--- config.mk ---
export PLATFORM = asap7
export DESIGN_NAME = runner_ctrl_flat
export DESIGN_NICKNAME = d
export VERILOG_FILES = /design/src/rtl/runner_ctrl_if.sv /design/src/rtl/runner_ctrl.sv /design/src/flat_wrapper.sv
export SDC_FILE = /design/constraint.sdc
export NUM_CORES = 1
export LEC_CHECK = 0
export BUFFER_PORTS_ARGS = -buffer_cell BUFx2_ASAP7_75t_R
export CAP_MARGIN = 15
export CORE_UTILIZATION = 62
export CORNER = BC
export CTS_CLUSTER_DIAMETER = 15
export DETAILED_ROUTE_END_ITERATION = 12
export PLACE_DENSITY = 0.88
export SYNTH_ARGS = -nofsm -noshare
export SYNTH_HDL_FRONTEND = slang
export SYNTH_SLANG_ARGS = --single-unit
--- constraint.sdc ---
# times in ps, capacitances in fF
create_clock -name clk -period 570 [get_ports clk]
set_input_delay 57 -clock clk [delete_from_list [all_inputs] [get_ports clk]]
set_output_delay 57 -clock clk [all_outputs]
set_load 1 [all_outputs]
--- src/rtl/runner_ctrl_if.sv ---
// Signal bundle between the runner game-loop sequencer and the blocks it drives.
// The master modport is the sequencer side; the slave modport is the painter, keys and consumers.
interface runner_ctrl_if #(
    parameter int SCORE_W = 17,
    parameter int SPEED_W = 14
);
    logic               painter_finished;
    logic               jumping;
    logic               pause;
    logic               crashed;
    logic [SCORE_W-1:0] score;

    logic [1:0]         state;
    logic               update;
    logic [5:0]         timer;
    logic [SPEED_W-1:0] speed;
    logic               start;
    logic               restart;
    logic               has_obstacles;
    logic               rng_load;
    logic [SCORE_W-1:0] high_score;
    logic               new_high;

    modport master (
        input  painter_finished, jumping, pause, crashed, score,
        output state, update, timer, speed, start, restart,
               has_obstacles, rng_load, high_score, new_high
    );

    modport slave (
        output painter_finished, jumping, pause, crashed, score,
        input  state, update, timer, speed, start, restart,
               has_obstacles, rng_load, high_score, new_high
    );
endinterface

--- src/rtl/runner_ctrl.sv ---
// Game-loop sequencer for the runner game: frame edges become update ticks that drive the
// WAITING/RUNNING/PAUSED/CRASHED machine, the speed ramp, obstacle gating and high-score latch.
module runner_ctrl #(
    parameter int FPS           = 60,
    parameter int SPEED_SCALE   = 1024,
    parameter int SPEED         = 6 * 1024,
    parameter int MAX_SPEED     = 13 * 1024,
    parameter int ACCELERATION  = 1,
    parameter int CLEAR_TIME    = 180,
    parameter int RESTART_DELAY = 45,
    parameter int SCORE_W       = 17
) (
    input  logic          clk,
    input  logic          rst,
    runner_ctrl_if.master bus
);
    localparam int SPEED_W = $clog2(MAX_SPEED + 1);
    localparam int CLEAR_W = $clog2(CLEAR_TIME + 1);
    localparam int CRASH_W = $clog2(RESTART_DELAY + 1);

    localparam logic [1:0] ST_WAITING = 2'd0;
    localparam logic [1:0] ST_RUNNING = 2'd1;
    localparam logic [1:0] ST_PAUSED  = 2'd2;
    localparam logic [1:0] ST_CRASHED = 2'd3;

    localparam logic [SPEED_W-1:0] SPEED_START = SPEED_W'(SPEED);
    localparam logic [SPEED_W:0]   SPEED_CAP   = (SPEED_W + 1)'(MAX_SPEED);
    localparam logic [SPEED_W:0]   SPEED_STEP  = (SPEED_W + 1)'(ACCELERATION);
    localparam logic [CLEAR_W-1:0] CLEAR_MAX   = CLEAR_W'(CLEAR_TIME);
    localparam logic [CRASH_W-1:0] CRASH_MAX   = CRASH_W'(RESTART_DELAY);
    localparam logic [5:0]         TIMER_LAST  = 6'(FPS - 1);

    // The speed ramp and the 6-bit timer only make sense for these ranges.
    if (MAX_SPEED < SPEED || SPEED_SCALE < 1 || FPS < 1 || FPS > 64) begin : g_param_check
        $error("runner_ctrl: inconsistent speed or frame-rate parameters");
    end

    logic [1:0]         state_q,      state_d;
    logic               pf_last_q;
    logic               pause_last_q, pause_last_d;
    logic               update_q,     update_d;
    logic [5:0]         timer_q,      timer_d;
    logic [SPEED_W-1:0] speed_q,      speed_d;
    logic               start_q,      start_d;
    logic               restart_q,    restart_d;
    logic               has_obs_q,    has_obs_d;
    logic [SCORE_W-1:0] high_score_q, high_score_d;
    logic               new_high_q,   new_high_d;
    logic [CLEAR_W-1:0] clear_cnt_q,  clear_cnt_d;
    logic [CRASH_W-1:0] crash_cnt_q,  crash_cnt_d;

    logic               frame_edge;
    logic               sample;
    logic               pause_press;
    logic [SPEED_W:0]   speed_sum;
    logic [SPEED_W-1:0] speed_inc;
    logic [5:0]         timer_inc;

    assign frame_edge  = bus.painter_finished & ~pf_last_q;
    // PAUSED has no update ticks, so the pause key is sampled on raw frame edges there instead.
    assign sample      = (state_q == ST_PAUSED) ? frame_edge : update_q;
    assign pause_press = bus.pause & ~pause_last_q;

    assign speed_sum = {1'b0, speed_q} + SPEED_STEP;
    assign speed_inc = (speed_sum > SPEED_CAP) ? SPEED_CAP[SPEED_W-1:0] : speed_sum[SPEED_W-1:0];
    assign timer_inc = (timer_q == TIMER_LAST) ? 6'd0 : timer_q + 6'd1;

    always_comb begin
        // NOTE: every _d starts from its _q (or its idle value) so no path through the case
        // below can leave a signal unassigned and infer a latch.
        state_d      = state_q;
        pause_last_d = sample ? bus.pause : pause_last_q;
        update_d     = frame_edge && (state_q != ST_PAUSED);
        timer_d      = update_q ? timer_inc : timer_q;
        speed_d      = speed_q;
        start_d      = start_q;
        restart_d    = 1'b0;
        has_obs_d    = has_obs_q;
        high_score_d = high_score_q;
        new_high_d   = 1'b0;
        clear_cnt_d  = clear_cnt_q;
        crash_cnt_d  = crash_cnt_q;

        case (state_q)
            ST_WAITING: begin
                if (update_q && bus.jumping) begin
                    state_d     = ST_RUNNING;
                    speed_d     = SPEED_START;
                    start_d     = 1'b1;
                    clear_cnt_d = '0;
                end
            end

            ST_RUNNING: begin
                // A collision wins over everything, even when it lands between frames.
                if (bus.crashed) begin
                    state_d     = ST_CRASHED;
                    crash_cnt_d = '0;
                    if (bus.score > high_score_q) begin
                        high_score_d = bus.score;
                        new_high_d   = 1'b1;
                    end
                end else if (update_q && pause_press) begin
                    state_d = ST_PAUSED;
                end else if (update_q) begin
                    speed_d = speed_inc;
                    if (clear_cnt_q == CLEAR_MAX) begin
                        has_obs_d = 1'b1;
                    end else begin
                        clear_cnt_d = clear_cnt_q + CLEAR_W'(1);
                    end
                end
            end

            ST_PAUSED: begin
                if (frame_edge && pause_press) begin
                    state_d = ST_RUNNING;
                end
            end

            default: begin
                if (update_q) begin
                    if (bus.jumping && (crash_cnt_q == CRASH_MAX)) begin
                        state_d     = ST_RUNNING;
                        restart_d   = 1'b1;
                        speed_d     = SPEED_START;
                        clear_cnt_d = '0;
                        has_obs_d   = 1'b0;
                    end else if (crash_cnt_q != CRASH_MAX) begin
                        crash_cnt_d = crash_cnt_q + CRASH_W'(1);
                    end
                end
            end
        endcase
    end

    // NOTE: state registers use non-blocking assignments so every flop samples the
    // pre-edge values of the others, independent of statement order.
    always_ff @(posedge clk or negedge rst) begin
        if (!rst) begin
            state_q      <= ST_WAITING;
            pf_last_q    <= 1'b0;
            pause_last_q <= 1'b0;
            update_q     <= 1'b0;
            timer_q      <= '0;
            speed_q      <= '0;
            start_q      <= 1'b0;
            restart_q    <= 1'b0;
            has_obs_q    <= 1'b0;
            high_score_q <= '0;
            new_high_q   <= 1'b0;
            clear_cnt_q  <= '0;
            crash_cnt_q  <= '0;
        end else begin
            state_q      <= state_d;
            pf_last_q    <= bus.painter_finished;
            pause_last_q <= pause_last_d;
            update_q     <= update_d;
            timer_q      <= timer_d;
            speed_q      <= speed_d;
            start_q      <= start_d;
            restart_q    <= restart_d;
            has_obs_q    <= has_obs_d;
            high_score_q <= high_score_d;
            new_high_q   <= new_high_d;
            clear_cnt_q  <= clear_cnt_d;
            crash_cnt_q  <= crash_cnt_d;
        end
    end

    assign bus.state         = state_q;
    assign bus.update        = update_q;
    assign bus.timer         = timer_q;
    assign bus.speed         = speed_q;
    assign bus.start         = start_q;
    assign bus.restart       = restart_q;
    assign bus.has_obstacles = has_obs_q;
    assign bus.rng_load      = (state_q == ST_WAITING);
    assign bus.high_score    = high_score_q;
    assign bus.new_high      = new_high_q;

endmodule
--- src/flat_wrapper.sv ---
// flat-port wrapper written by rule: the top's interface ports become plain ports
module runner_ctrl_flat 
#(
    parameter int FPS           = 60,
    parameter int SPEED_SCALE   = 1024,
    parameter int SPEED         = 6 * 1024,
    parameter int MAX_SPEED     = 13 * 1024,
    parameter int ACCELERATION  = 1,
    parameter int CLEAR_TIME    = 180,
    parameter int RESTART_DELAY = 45,
    parameter int SCORE_W       = 17
)
  (clk, rst, bus_painter_finished, bus_jumping, bus_pause, bus_crashed, bus_score, bus_state, bus_update, bus_timer, bus_speed, bus_start, bus_restart, bus_has_obstacles, bus_rng_load, bus_high_score, bus_new_high);
  runner_ctrl_if #(.SCORE_W(SCORE_W)) bus_i ();
  input  logic clk;
  input  logic rst;
  input wire logic [$bits(bus_i.painter_finished)-1:0] bus_painter_finished;
  input wire logic [$bits(bus_i.jumping)-1:0] bus_jumping;
  input wire logic [$bits(bus_i.pause)-1:0] bus_pause;
  input wire logic [$bits(bus_i.crashed)-1:0] bus_crashed;
  input wire logic [$bits(bus_i.score)-1:0] bus_score;
  output wire logic [$bits(bus_i.state)-1:0] bus_state;
  output wire logic [$bits(bus_i.update)-1:0] bus_update;
  output wire logic [$bits(bus_i.timer)-1:0] bus_timer;
  output wire logic [$bits(bus_i.speed)-1:0] bus_speed;
  output wire logic [$bits(bus_i.start)-1:0] bus_start;
  output wire logic [$bits(bus_i.restart)-1:0] bus_restart;
  output wire logic [$bits(bus_i.has_obstacles)-1:0] bus_has_obstacles;
  output wire logic [$bits(bus_i.rng_load)-1:0] bus_rng_load;
  output wire logic [$bits(bus_i.high_score)-1:0] bus_high_score;
  output wire logic [$bits(bus_i.new_high)-1:0] bus_new_high;
  assign bus_i.painter_finished = bus_painter_finished;
  assign bus_i.jumping = bus_jumping;
  assign bus_i.pause = bus_pause;
  assign bus_i.crashed = bus_crashed;
  assign bus_i.score = bus_score;
  assign bus_state = bus_i.state;
  assign bus_update = bus_i.update;
  assign bus_timer = bus_i.timer;
  assign bus_speed = bus_i.speed;
  assign bus_start = bus_i.start;
  assign bus_restart = bus_i.restart;
  assign bus_has_obstacles = bus_i.has_obstacles;
  assign bus_rng_load = bus_i.rng_load;
  assign bus_high_score = bus_i.high_score;
  assign bus_new_high = bus_i.new_high;
  runner_ctrl #(.FPS(FPS), .SPEED_SCALE(SPEED_SCALE), .SPEED(SPEED), .MAX_SPEED(MAX_SPEED), .ACCELERATION(ACCELERATION), .CLEAR_TIME(CLEAR_TIME), .RESTART_DELAY(RESTART_DELAY), .SCORE_W(SCORE_W)) u_core (.clk(clk), .rst(rst), .bus(bus_i));
endmodule
==> results.yml, run 1 <==
worst_setup_path:
  critPathTopFamily: "compound AO/OA/AOI/OAI gates"
  cp-start-kind: "flip-flop"
  path_class: "reg2reg"
  critPathMaxFanout: 22
  slowest_stage: "DFFASRHQNx1"
  cp_num_buf_inv: 2
  cp_data_required_time_ps: 609
  endpoint_kind: "flip-flop"
  critical_path.max_stage_delay_ps: 66
  cp_cell_sequence: "INVx1 -> AO32x1 -> AO32x1 -> NAND2x1 -> INVx1 -> AND2x4 -> AO32x1"
  worstPathArrival_ps: 331
  cp_common_cell: "AO32x1"
timing:
  fin_tns_setup_ps: 0
  hold_viol: 0
  setup_viol: 0
  fin_crit_ps: 292
  tightest_slew_ps: 196
  clock-skew-final_ps: 4.56
  drv_slew: 0
  finalCritPeriodShare_pct: 51.2
  fmax_mhz: 3430
  slew_headroom_pct: 38.8
  rsz0062_at_grt: "false"
global_routing:
  grt_pass1_vias: 3593
  grt_max_degree: 61
  track_usage_pct: 9.50
  gr-total-overflow: 0
  grt_pass1_wl_um: 1560
detailed_routing:
  route.m4.wl_um: 103
  viasPerCell: 6.84
  wl_per_cell_um: 1.64
  drcViolationCount: 0
  drtIter0Drc: 95
  vias: 3919
  ant_nets: 0
  firstDrtPassIters: 4
  drt-m2-wl_um: 328
  m3_length_um: 460
  routed_wl_um: 938
cts:
  cts_resized: 0
  cts_max_level: 3
  clockBufferDepth: 2
  numCtsBuffers: 9
  clock-sinks: 60
  post-cts-setup-buffers: 0
  cts_tree: "done"
  cts_root_buffer: "BUFx2"
  postCtsHoldBufs: 0
  clkLatencyLatePin_ps: 46
  clk_pin_slew_ps: 23
min_path:
  hp-class: "in2reg"
power_and_ir_drop:
  power_density_nw_per_um2: 6130
  p_leak_nw: 33.7
  ir_drop_mv: 2.01
  finalPower_mw: 0.380
placement:
  gp_congestion: 0.546
  port_buffers: 67
  hpwl_um: 707
cells_and_area:
  syn_to_final_growth_pct: 19.0
  fin_nets: 525
  diodes: 0
  utilization_pct: 76.1
  drive_above_1_share_pct: 34.9
logic_synthesis:
  synth_seq_cells: 60
  synth_seq_area_share_pct: 43.7
  syn_area_um2: 52.0
  netlist_instances: 375
  yosys_warnings: 1
  synthFlopType: "DFFASRHQNx1"
  async_flop_share_pct: 100
  syn_area_per_cell_um2: 0.139
  post_synth_num_cell_types: 38
run_status:
  status: "finished, final reports clean"
floorplanning:
  ioPinCount: 68
  die_x_um: 11.2
  fp-row-count: 33
  core_um2: 81.3
  dieArea_um2: 124
  initial_core_util_pct: 63.9
  dieHeight_um: 11.2
run:
  maxCapViolCount: 0
-- per-stage QoR --
stage          worst slack, ps  instances  cell area (µm²)  hold WS (ps)
6_report                   278        573             61.9          12.1
5_1_grt                    268        573             61.9          8.62
4_1_cts                    284        573             61.9          11.5
3_5_place_dp               289        557             60.6          46.7
3_3_place_gp               292        557             60.6          46.3
2_1_floorplan              313        434             54.6          40.1
-- worst register-to-register path, delay by kind of cell, from the launching register on --
family                 cells  stage delay, ps
buffers and inverters      2              63
flip-flops                 1              66
AO/OA/AOI/OAI              3              79
AND/OR/NAND/NOR            2              77
-- Yosys cell counts, drive strengths merged (4+ instances only) --
cell type  number  area (µm²)
OR3            15        1.34
AND4            7       0.729
AND2           34        3.03
AO32           12        1.40
INV            58        2.55
OA211           9        1.05
BUF            10       0.816
XOR2           15        2.41
AO21           35        3.06
DFFASRHQN      60        22.7
OR2            17        1.49
AOI21           4       0.467
OR4            11        1.14
NAND2          20        1.75
OAI21           8       0.933
AOI22           4       0.583
AO22            5       0.671
OA21            6       0.612
NOR2            9       0.787
AND3           14        1.22
-- cell usage in the layout, fill, tap and decap left out, types with 2 or more instances in the layout --
| cell | netlist | layout |
|---|---|---|
| XNOR2x2 | 2 | 2 |
| INVx1 | 57 | 57 |
| AOI21x1 | 4 | 4 |
| AND3x1 | 14 | 14 |
| OR3x2 | 2 | 2 |
| TIEHIx1 | 1 | 60 |
| OR2x2 | 17 | 17 |
| OR4x1 | 10 | 10 |
| OA21x2 | 6 | 6 |
| AO31x2 | 2 | 2 |
| AND2x2 | 33 | 33 |
| AOI211x1 | 2 | 2 |
| AO22x1 | 4 | 4 |
| NOR2x1 | 9 | 9 |
| OR5x1 | 3 | 3 |
| AOI22x1 | 4 | 4 |
| AND4x1 | 6 | 6 |
| NAND3x1 | 3 | 3 |
| NAND2x1 | 20 | 20 |
| DFFASRHQNx1 | 60 | 60 |
| MAJx2 | 3 | 3 |
| OA211x2 | 9 | 9 |
| AO32x1 | 12 | 12 |
| XOR2x2 | 15 | 15 |
| AND5x1 | 3 | 3 |
| AO21x1 | 35 | 35 |
| OAI21x1 | 8 | 8 |
| OR3x1 | 13 | 13 |
| BUFx2 | 4 | 81 |
-- state kept, by name, summed over array words and instances (netlist names) --
| name | cells |
|---|---|
| u_core.bus.speed | 14 |
| u_core.bus.high_score | 17 |
| u_core.clear_cnt_q | 8 |
| u_core.bus.start | 1 |
| u_core.bus.has_obstacles | 1 |
| u_core.bus.update | 1 |
| u_core.bus.state | 2 |
| u_core.crash_cnt_q | 6 |
| u_core.bus.new_high | 1 |
| u_core.bus.timer | 6 |
| u_core.pause_last_q | 1 |
| u_core.pf_last_q | 1 |
| u_core.bus.restart | 1 |
-- metal layers --
layer  part of all wire, %  vias to the layer above  GRT usage (%)
M1                       -                     1481              -
M6                       0                        0              0
M4                      11                       52           3.17
M7                       0                        -              0
M2                      35                     2105           20.7
M5                     4.8                        0           3.77
M3                      49                      281           19.0
-- logic make-up after synthesis --
family | Yosys count | share of synthesized area, %
AND/OR/NAND/NOR | 137 | 24.7
flip-flops | 60 | 43.7
XOR/XNOR | 17 | 5.24
other | 1 | 0.0841
adder cells (fa/ha/maj) | 3 | 0.757
buffers and inverters | 68 | 6.48
AO/OA/AOI/OAI | 89 | 19.0
-- final cells by class --
class,instances,area (µm²)
multi-input cells,246,25.8
flip-flops and latches,60,22.7
fillers,431,19.4
repair buffers,67,4.88
tie cells,60,2.62
inverters,58,2.55
well taps,66,1.92
clock buffers,15,1.25
clock inverters,1,0.0729
-- final timing paths --
path | depth (start not counted) | start | slack [ps] | end
max | 7 | u_core.bus.state[0]$_DFFE_PN0P_ | 278 | u_core.bus.speed[5]$_DFFE_PN0P_
max reg2reg | 7 | u_core.bus.state[0]$_DFFE_PN0P_ | 278 | u_core.bus.speed[5]$_DFFE_PN0P_
min reg2reg | 1 | u_core.crash_cnt_q[3]$_DFFE_PN0P_ | 47 | u_core.crash_cnt_q[3]$_DFFE_PN0P_
min | 1 | bus_painter_finished | 12 | u_core.pf_last_q$_DFF_PN0_
min in group asynchronous | 1 | rst | 45 | u_core.bus.speed[8]$_DFFE_PN0P_
max in group asynchronous | 1 | rst | 484 | u_core.bus.update$_DFF_PN0_
-- power by group --
part	switching, mW	leakage [nW]	total, mW	internal (mW)
Clock	0.0552	0.886	0.0997	0.0445
Combinational	0.0492	26.3	0.108	0.0588
Sequential	0.0273	6.55	0.172	0.144
Note: power is estimated with default switching activity, not from simulation.
==> run 2, diff against run 1 <==
Settings changed: CORE_UTILIZATION 62 to 52, PLACE_DENSITY 0.88 to 0.79.
Clock period 570 ps to 240 ps, I/O delays scaled along.
==> run 2 against run 1 <==
Effect of this change:
- critical path depth unchanged
- global-route usage is 0.62 points lower
- power grew to 2.6 times the previous value
- sequential power rose by 130%
- sequential share of layout area shrank 2.9 points
- sequential cell count unchanged
- non-clock buffer count increased by 57
==> results.yml, run 2 (synthesis results as in run 1) <==
run_status:
  status: "finished, final reports clean"
global_routing:
  track_usage_pct: 8.87
  gr-total-overflow: 0
  grt_max_degree: 37
  grt_pass1_wl_um: 1740
  grt_pass1_vias: 3988
detailed_routing:
  viasPerCell: 6.51
  vias: 4135
  route.m4.wl_um: 96
  wl_per_cell_um: 1.63
  routed_wl_um: 1040
  m3_length_um: 523
  firstDrtPassIters: 2
  ant_nets: 0
  drcViolationCount: 0
  drtIter0Drc: 123
  drt-m2-wl_um: 376
timing:
  clock-skew-final_ps: 3.74
  drv_slew: 0
  tightest_slew_ps: 132
  fin_tns_setup_ps: 0
  hold_viol: 0
  fin_crit_ps: 239
  slew_headroom_pct: 58.8
  setup_viol: 0
  rsz0062_at_grt: "true"
  fmax_mhz: 4190
  finalCritPeriodShare_pct: 99.4
power_and_ir_drop:
  p_leak_nw: 39.7
  finalPower_mw: 0.984
  ir_drop_mv: 6.25
  power_density_nw_per_um2: 14700
placement:
  dp_cells: 596
  port_buffers: 67
  gp_congestion: 0.564
  hpwl_um: 784
cts:
  numCtsBuffers: 9
  cts_max_level: 3
  clk_pin_slew_ps: 22
  cts_root_buffer: "BUFx2"
  clockBufferDepth: 2
  cts_resized: 0
  clkLatencyLatePin_ps: 45
  cts_tree: "done"
  clock-sinks: 60
cells_and_area:
  mostFrequentLayoutCell: "BUFx2"
  fin_cells: 635
  syn_to_final_growth_pct: 29.1
  utilization_pct: 69.5
  drive_above_1_share_pct: 41.4
  final_cell_mix: "99 x BUFx2, 60 x DFFASRHQNx1, 60 x TIEHIx1"
  largest_reg_flops: 17
  diodes: 0
  fin_nets: 582
worst_setup_path:
  path_class: "reg2reg"
  cp-start-kind: "flip-flop"
  endpoint_kind: "flip-flop"
  cp_data_required_time_ps: 273
  critPathMaxFanout: 9
  worstPathArrival_ps: 271
floorplanning:
  dieArea_um2: 144
  core_um2: 96.6
  fp-row-count: 36
  ioPinCount: 68
  initial_core_util_pct: 53.8
  dieHeight_um: 12.0
  die_x_um: 12.0
run:
  maxCapViolCount: 0
min_path:
  hp-class: "in2reg"
-- run 2: changes by cell type in the layout (fill, tap and decap cells not counted), sizes merged --
cell	previous run	this run
BUF	82	139
INV	59	58
-- run 2: timing repair --
action | 4_1_cts | 5_1_grt
setup endpoints to repair | 6 | 9
pin swaps | 2 | 3
setup buffers | 2 | 0
hold buffers | 22 | 0
hold endpoints to repair | 25 | 0
-- run 2: layout make-up --
cell class / instances / area [µm²]
Tie cell: 60 / 2.62
Inverter: 58 / 2.55
Multi-Input combinational cell: 246 / 25.8
Sequential cell: 60 / 22.7
Tap cell: 72 / 2.10
Clock buffer: 15 / 1.66
Fill cell: 510 / 29.5
Timing Repair Buffer: 124 / 9.61
-- run 2: worst paths after layout --
| check | startpoint | end | slack, ps | cells past startpoint |
|---|---|---|---|---|
| max in group asynchronous | rst | u_core.bus.has_obstacles$_DFFE_PN0P_ | 166 | 3 |
| min in group asynchronous | rst | u_core.bus.high_score[11]$_DFFE_PN0P_ | 6 | 2 |
| worst min register to register | u_core.bus.start$_DFFE_PN0P_ | u_core.bus.start$_DFFE_PN0P_ | 49 | 2 |
| worst max register to register | u_core.bus.speed[4]$_DFFE_PN0P_ | u_core.bus.speed[8]$_DFFE_PN0P_ | 1 | 7 |
| worst min-delay path | bus_crashed | u_core.crash_cnt_q[0]$_DFFE_PN0P_ | 3 | 3 |
| worst max-delay path | u_core.bus.speed[4]$_DFFE_PN0P_ | u_core.bus.speed[8]$_DFFE_PN0P_ | 1 | 7 |
-- run 2: where the power goes --
group          switching [mW]  internal, mW  total, mW
combinational           0.137         0.163      0.300
sequential             0.0528         0.343      0.395
clock                   0.131         0.157      0.288
-- run 2: through the flow --
stage / hold slack, ps / setup WS (ps) / cell area, µm²
6_report: 3.06 / 1.39 / 67.1
5_1_grt: 0.143 / -5.84 / 67.1
4_1_cts: 1.84 / 0.749 / 67.1
3_5_place_dp: 27.4 / 2.15 / 63.7
3_3_place_gp: 27.4 / 4.93 / 63.7
2_1_floorplan: 7.10 / -15.7 / 54.6
-- run 2: worst max-delay path, stage by stage, from the launching register on --
cell	delay [ps]
DFFASRHQNx1	45
OR5x1	38
OR3x2	27
OR2x2	20
OR5x1	29
AOI21x1	22
AND2x4	23
AO32x1	20
-- run 2: metal layers --
metal	global-route usage [%]	share of wire (%)
M5	3.20	4.0
M3	18.6	50
M7	0	0
M6	0	0
M4	2.58	9.3
M2	18.9	36
==> run 3, diff against run 2 <==
Settings changed: CTS_CLUSTER_SIZE set to 14, GPL_TIMING_DRIVEN set to 1, HOLD_SLACK_MARGIN set to 12.0.
==> run 3 against run 2 <==
Effect of this change:
- critical path depth did not move
- power rose by 1.0%
- first-iteration DRC count fell by 11%
- largest power group unchanged
- final area rose by 2.6%
- fmax barely moved
- utilization rose by 1.8 points
- clock skew rose by 0.32 ps
- routed wire length rose by 2.4%
- worst hold slack improved by 13 ps
- critical path type unchanged
- count of clock-buffer cells in the layout did not move
==> results.yml, run 3 (synthesis results as in run 1) <==
cells_and_area:
  fin_nets: 606
  regArea_um2: 22.7
  utilization_pct: 71.3
  mostFrequentLayoutCell: "BUFx2"
  syn_to_final_growth_pct: 32.5
  final_cell_mix: "123 x BUFx2, 60 x DFFASRHQNx1, 60 x TIEHIx1"
  diodes: 0
  design_area_um2: 68.9
  fillers: 506
  largest_reg_flops: 17
  multiInputGateArea_um2: 25.8
  drive_above_1_share_pct: 43.8
  fin_cells: 659
detailed_routing:
  viasPerCell: 6.43
  vias: 4235
  wl_per_cell_um: 1.61
  m3_length_um: 539
  drt-m2-wl_um: 391
  drcViolationCount: 0
  firstDrtPassIters: 2
  highest_layer: "M5"
  routed_wl_um: 1060
  drtIter0Drc: 110
  ant_nets: 0
  route.m4.wl_um: 86
global_routing:
  grt_max_degree: 32
  track_usage_pct: 9.15
  gr-total-overflow: 0
  grt_pass1_vias: 4104
  grt_pass1_wl_um: 1800
timing:
  fin_crit_ps: 239
  slew_headroom_pct: 64.6
  finalCritPeriodShare_pct: 99.4
  rsz0062_at_grt: "true"
  fmax_mhz: 4190
  fin_tns_setup_ps: 0
  clock-skew-final_ps: 4.06
  timing.hold.ws_ps: 15.6
  tightest_slew_ps: 113
  hold_viol: 0
  drv_slew: 0
  worst_slack_ps: 1.50
  setup_viol: 0
run_status:
  status: "finished, final reports clean"
worst_setup_path:
  cp-start-kind: "flip-flop"
  path_class: "reg2reg"
  worstPathArrival_ps: 271
  critPathMaxFanout: 9
  endpoint_kind: "flip-flop"
  cp_data_required_time_ps: 272
  reg2reg_depth: 7
floorplanning:
  die_x_um: 12.0
  dieArea_um2: 144
  dieHeight_um: 12.0
  core_um2: 96.6
  ioPinCount: 68
  initial_core_util_pct: 53.8
  fp-row-count: 36
cts:
  cts_root_buffer: "BUFx2"
  cts_max_level: 3
  clockBufferDepth: 2
  numCtsBuffers: 9
  cts_tree: "done"
  clock-sinks: 60
  clkLatencyLatePin_ps: 45
  clk_pin_slew_ps: 22
placement:
  port_buffers: 67
  placed_area_um2: 63.7
  dp_cells: 596
  gp_congestion: 0.564
  hpwl_um: 784
  pre_cts_slack_ps: 2.15
power_and_ir_drop:
  power_density_nw_per_um2: 14400
  p_leak_nw: 40.8
  ir_drop_mv: 6.81
  finalPower_mw: 0.994
run:
  maxCapViolCount: 0
min_path:
  hp-class: "in2async"
[run 3: cell types whose count changed in the layout (fill, tap and decap cells not counted)]
cell	delta
BUFx2	+24
[run 3: where the power goes]
part,switching [mW],internal (mW)
sequential,0.0529,0.342
clock,0.133,0.157
combinational,0.140,0.169
total,0.325,0.669
[run 3: critical path, cell delays in order (launching register included)]
cell         delay, ps
DFFASRHQNx1         45
OR5x1               38
OR3x2               27
OR2x2               20
OR5x1               29
AOI21x1             22
AND2x4              23
AO32x1              20
[run 3: repair_timing]
item | 4_1_cts | 5_1_grt
gates resized for setup | 0 | 0
setup buffers | 2 | 0
endpoints found under the hold margin | 58 | 1
endpoints found under the setup margin | 6 | 9
pin swaps | 2 | 3
hold buffers | 45 | 1
[run 3: final timing paths]
path | from | to | slack, ps
setup reg to reg | u_core.bus.speed[4]$_DFFE_PN0P_ | u_core.bus.speed[8]$_DFFE_PN0P_ | 1
hold reg to reg | u_core.bus.start$_DFFE_PN0P_ | u_core.bus.start$_DFFE_PN0P_ | 49
setup / recovery | u_core.bus.speed[4]$_DFFE_PN0P_ | u_core.bus.speed[8]$_DFFE_PN0P_ | 1
max in group asynchronous | rst | u_core.bus.speed[3]$_DFFE_PN0P_ | 151
hold / removal | rst | u_core.bus.high_score[10]$_DFFE_PN0P_ | 16
min in group clk | bus_painter_finished | u_core.pf_last_q$_DFF_PN0_ | 16
[run 3: final cells by class]
cell class | count | share of cell area, %
sequential | 60 | 33.0
clock buffer | 15 | 2.41
inverter | 58 | 3.70
tie | 60 | 3.81
tap | 72 | 3.05
timing repair buffer | 148 | 16.5
multi-input combinational | 246 | 37.5
[run 3: layer usage]
layer	GRT usage, %	vias up
M6	0	0
M2	19.3	2305
M5	3.37	0
M1	-	1642
M4	2.50	47
M7	0	-
M3	19.4	241
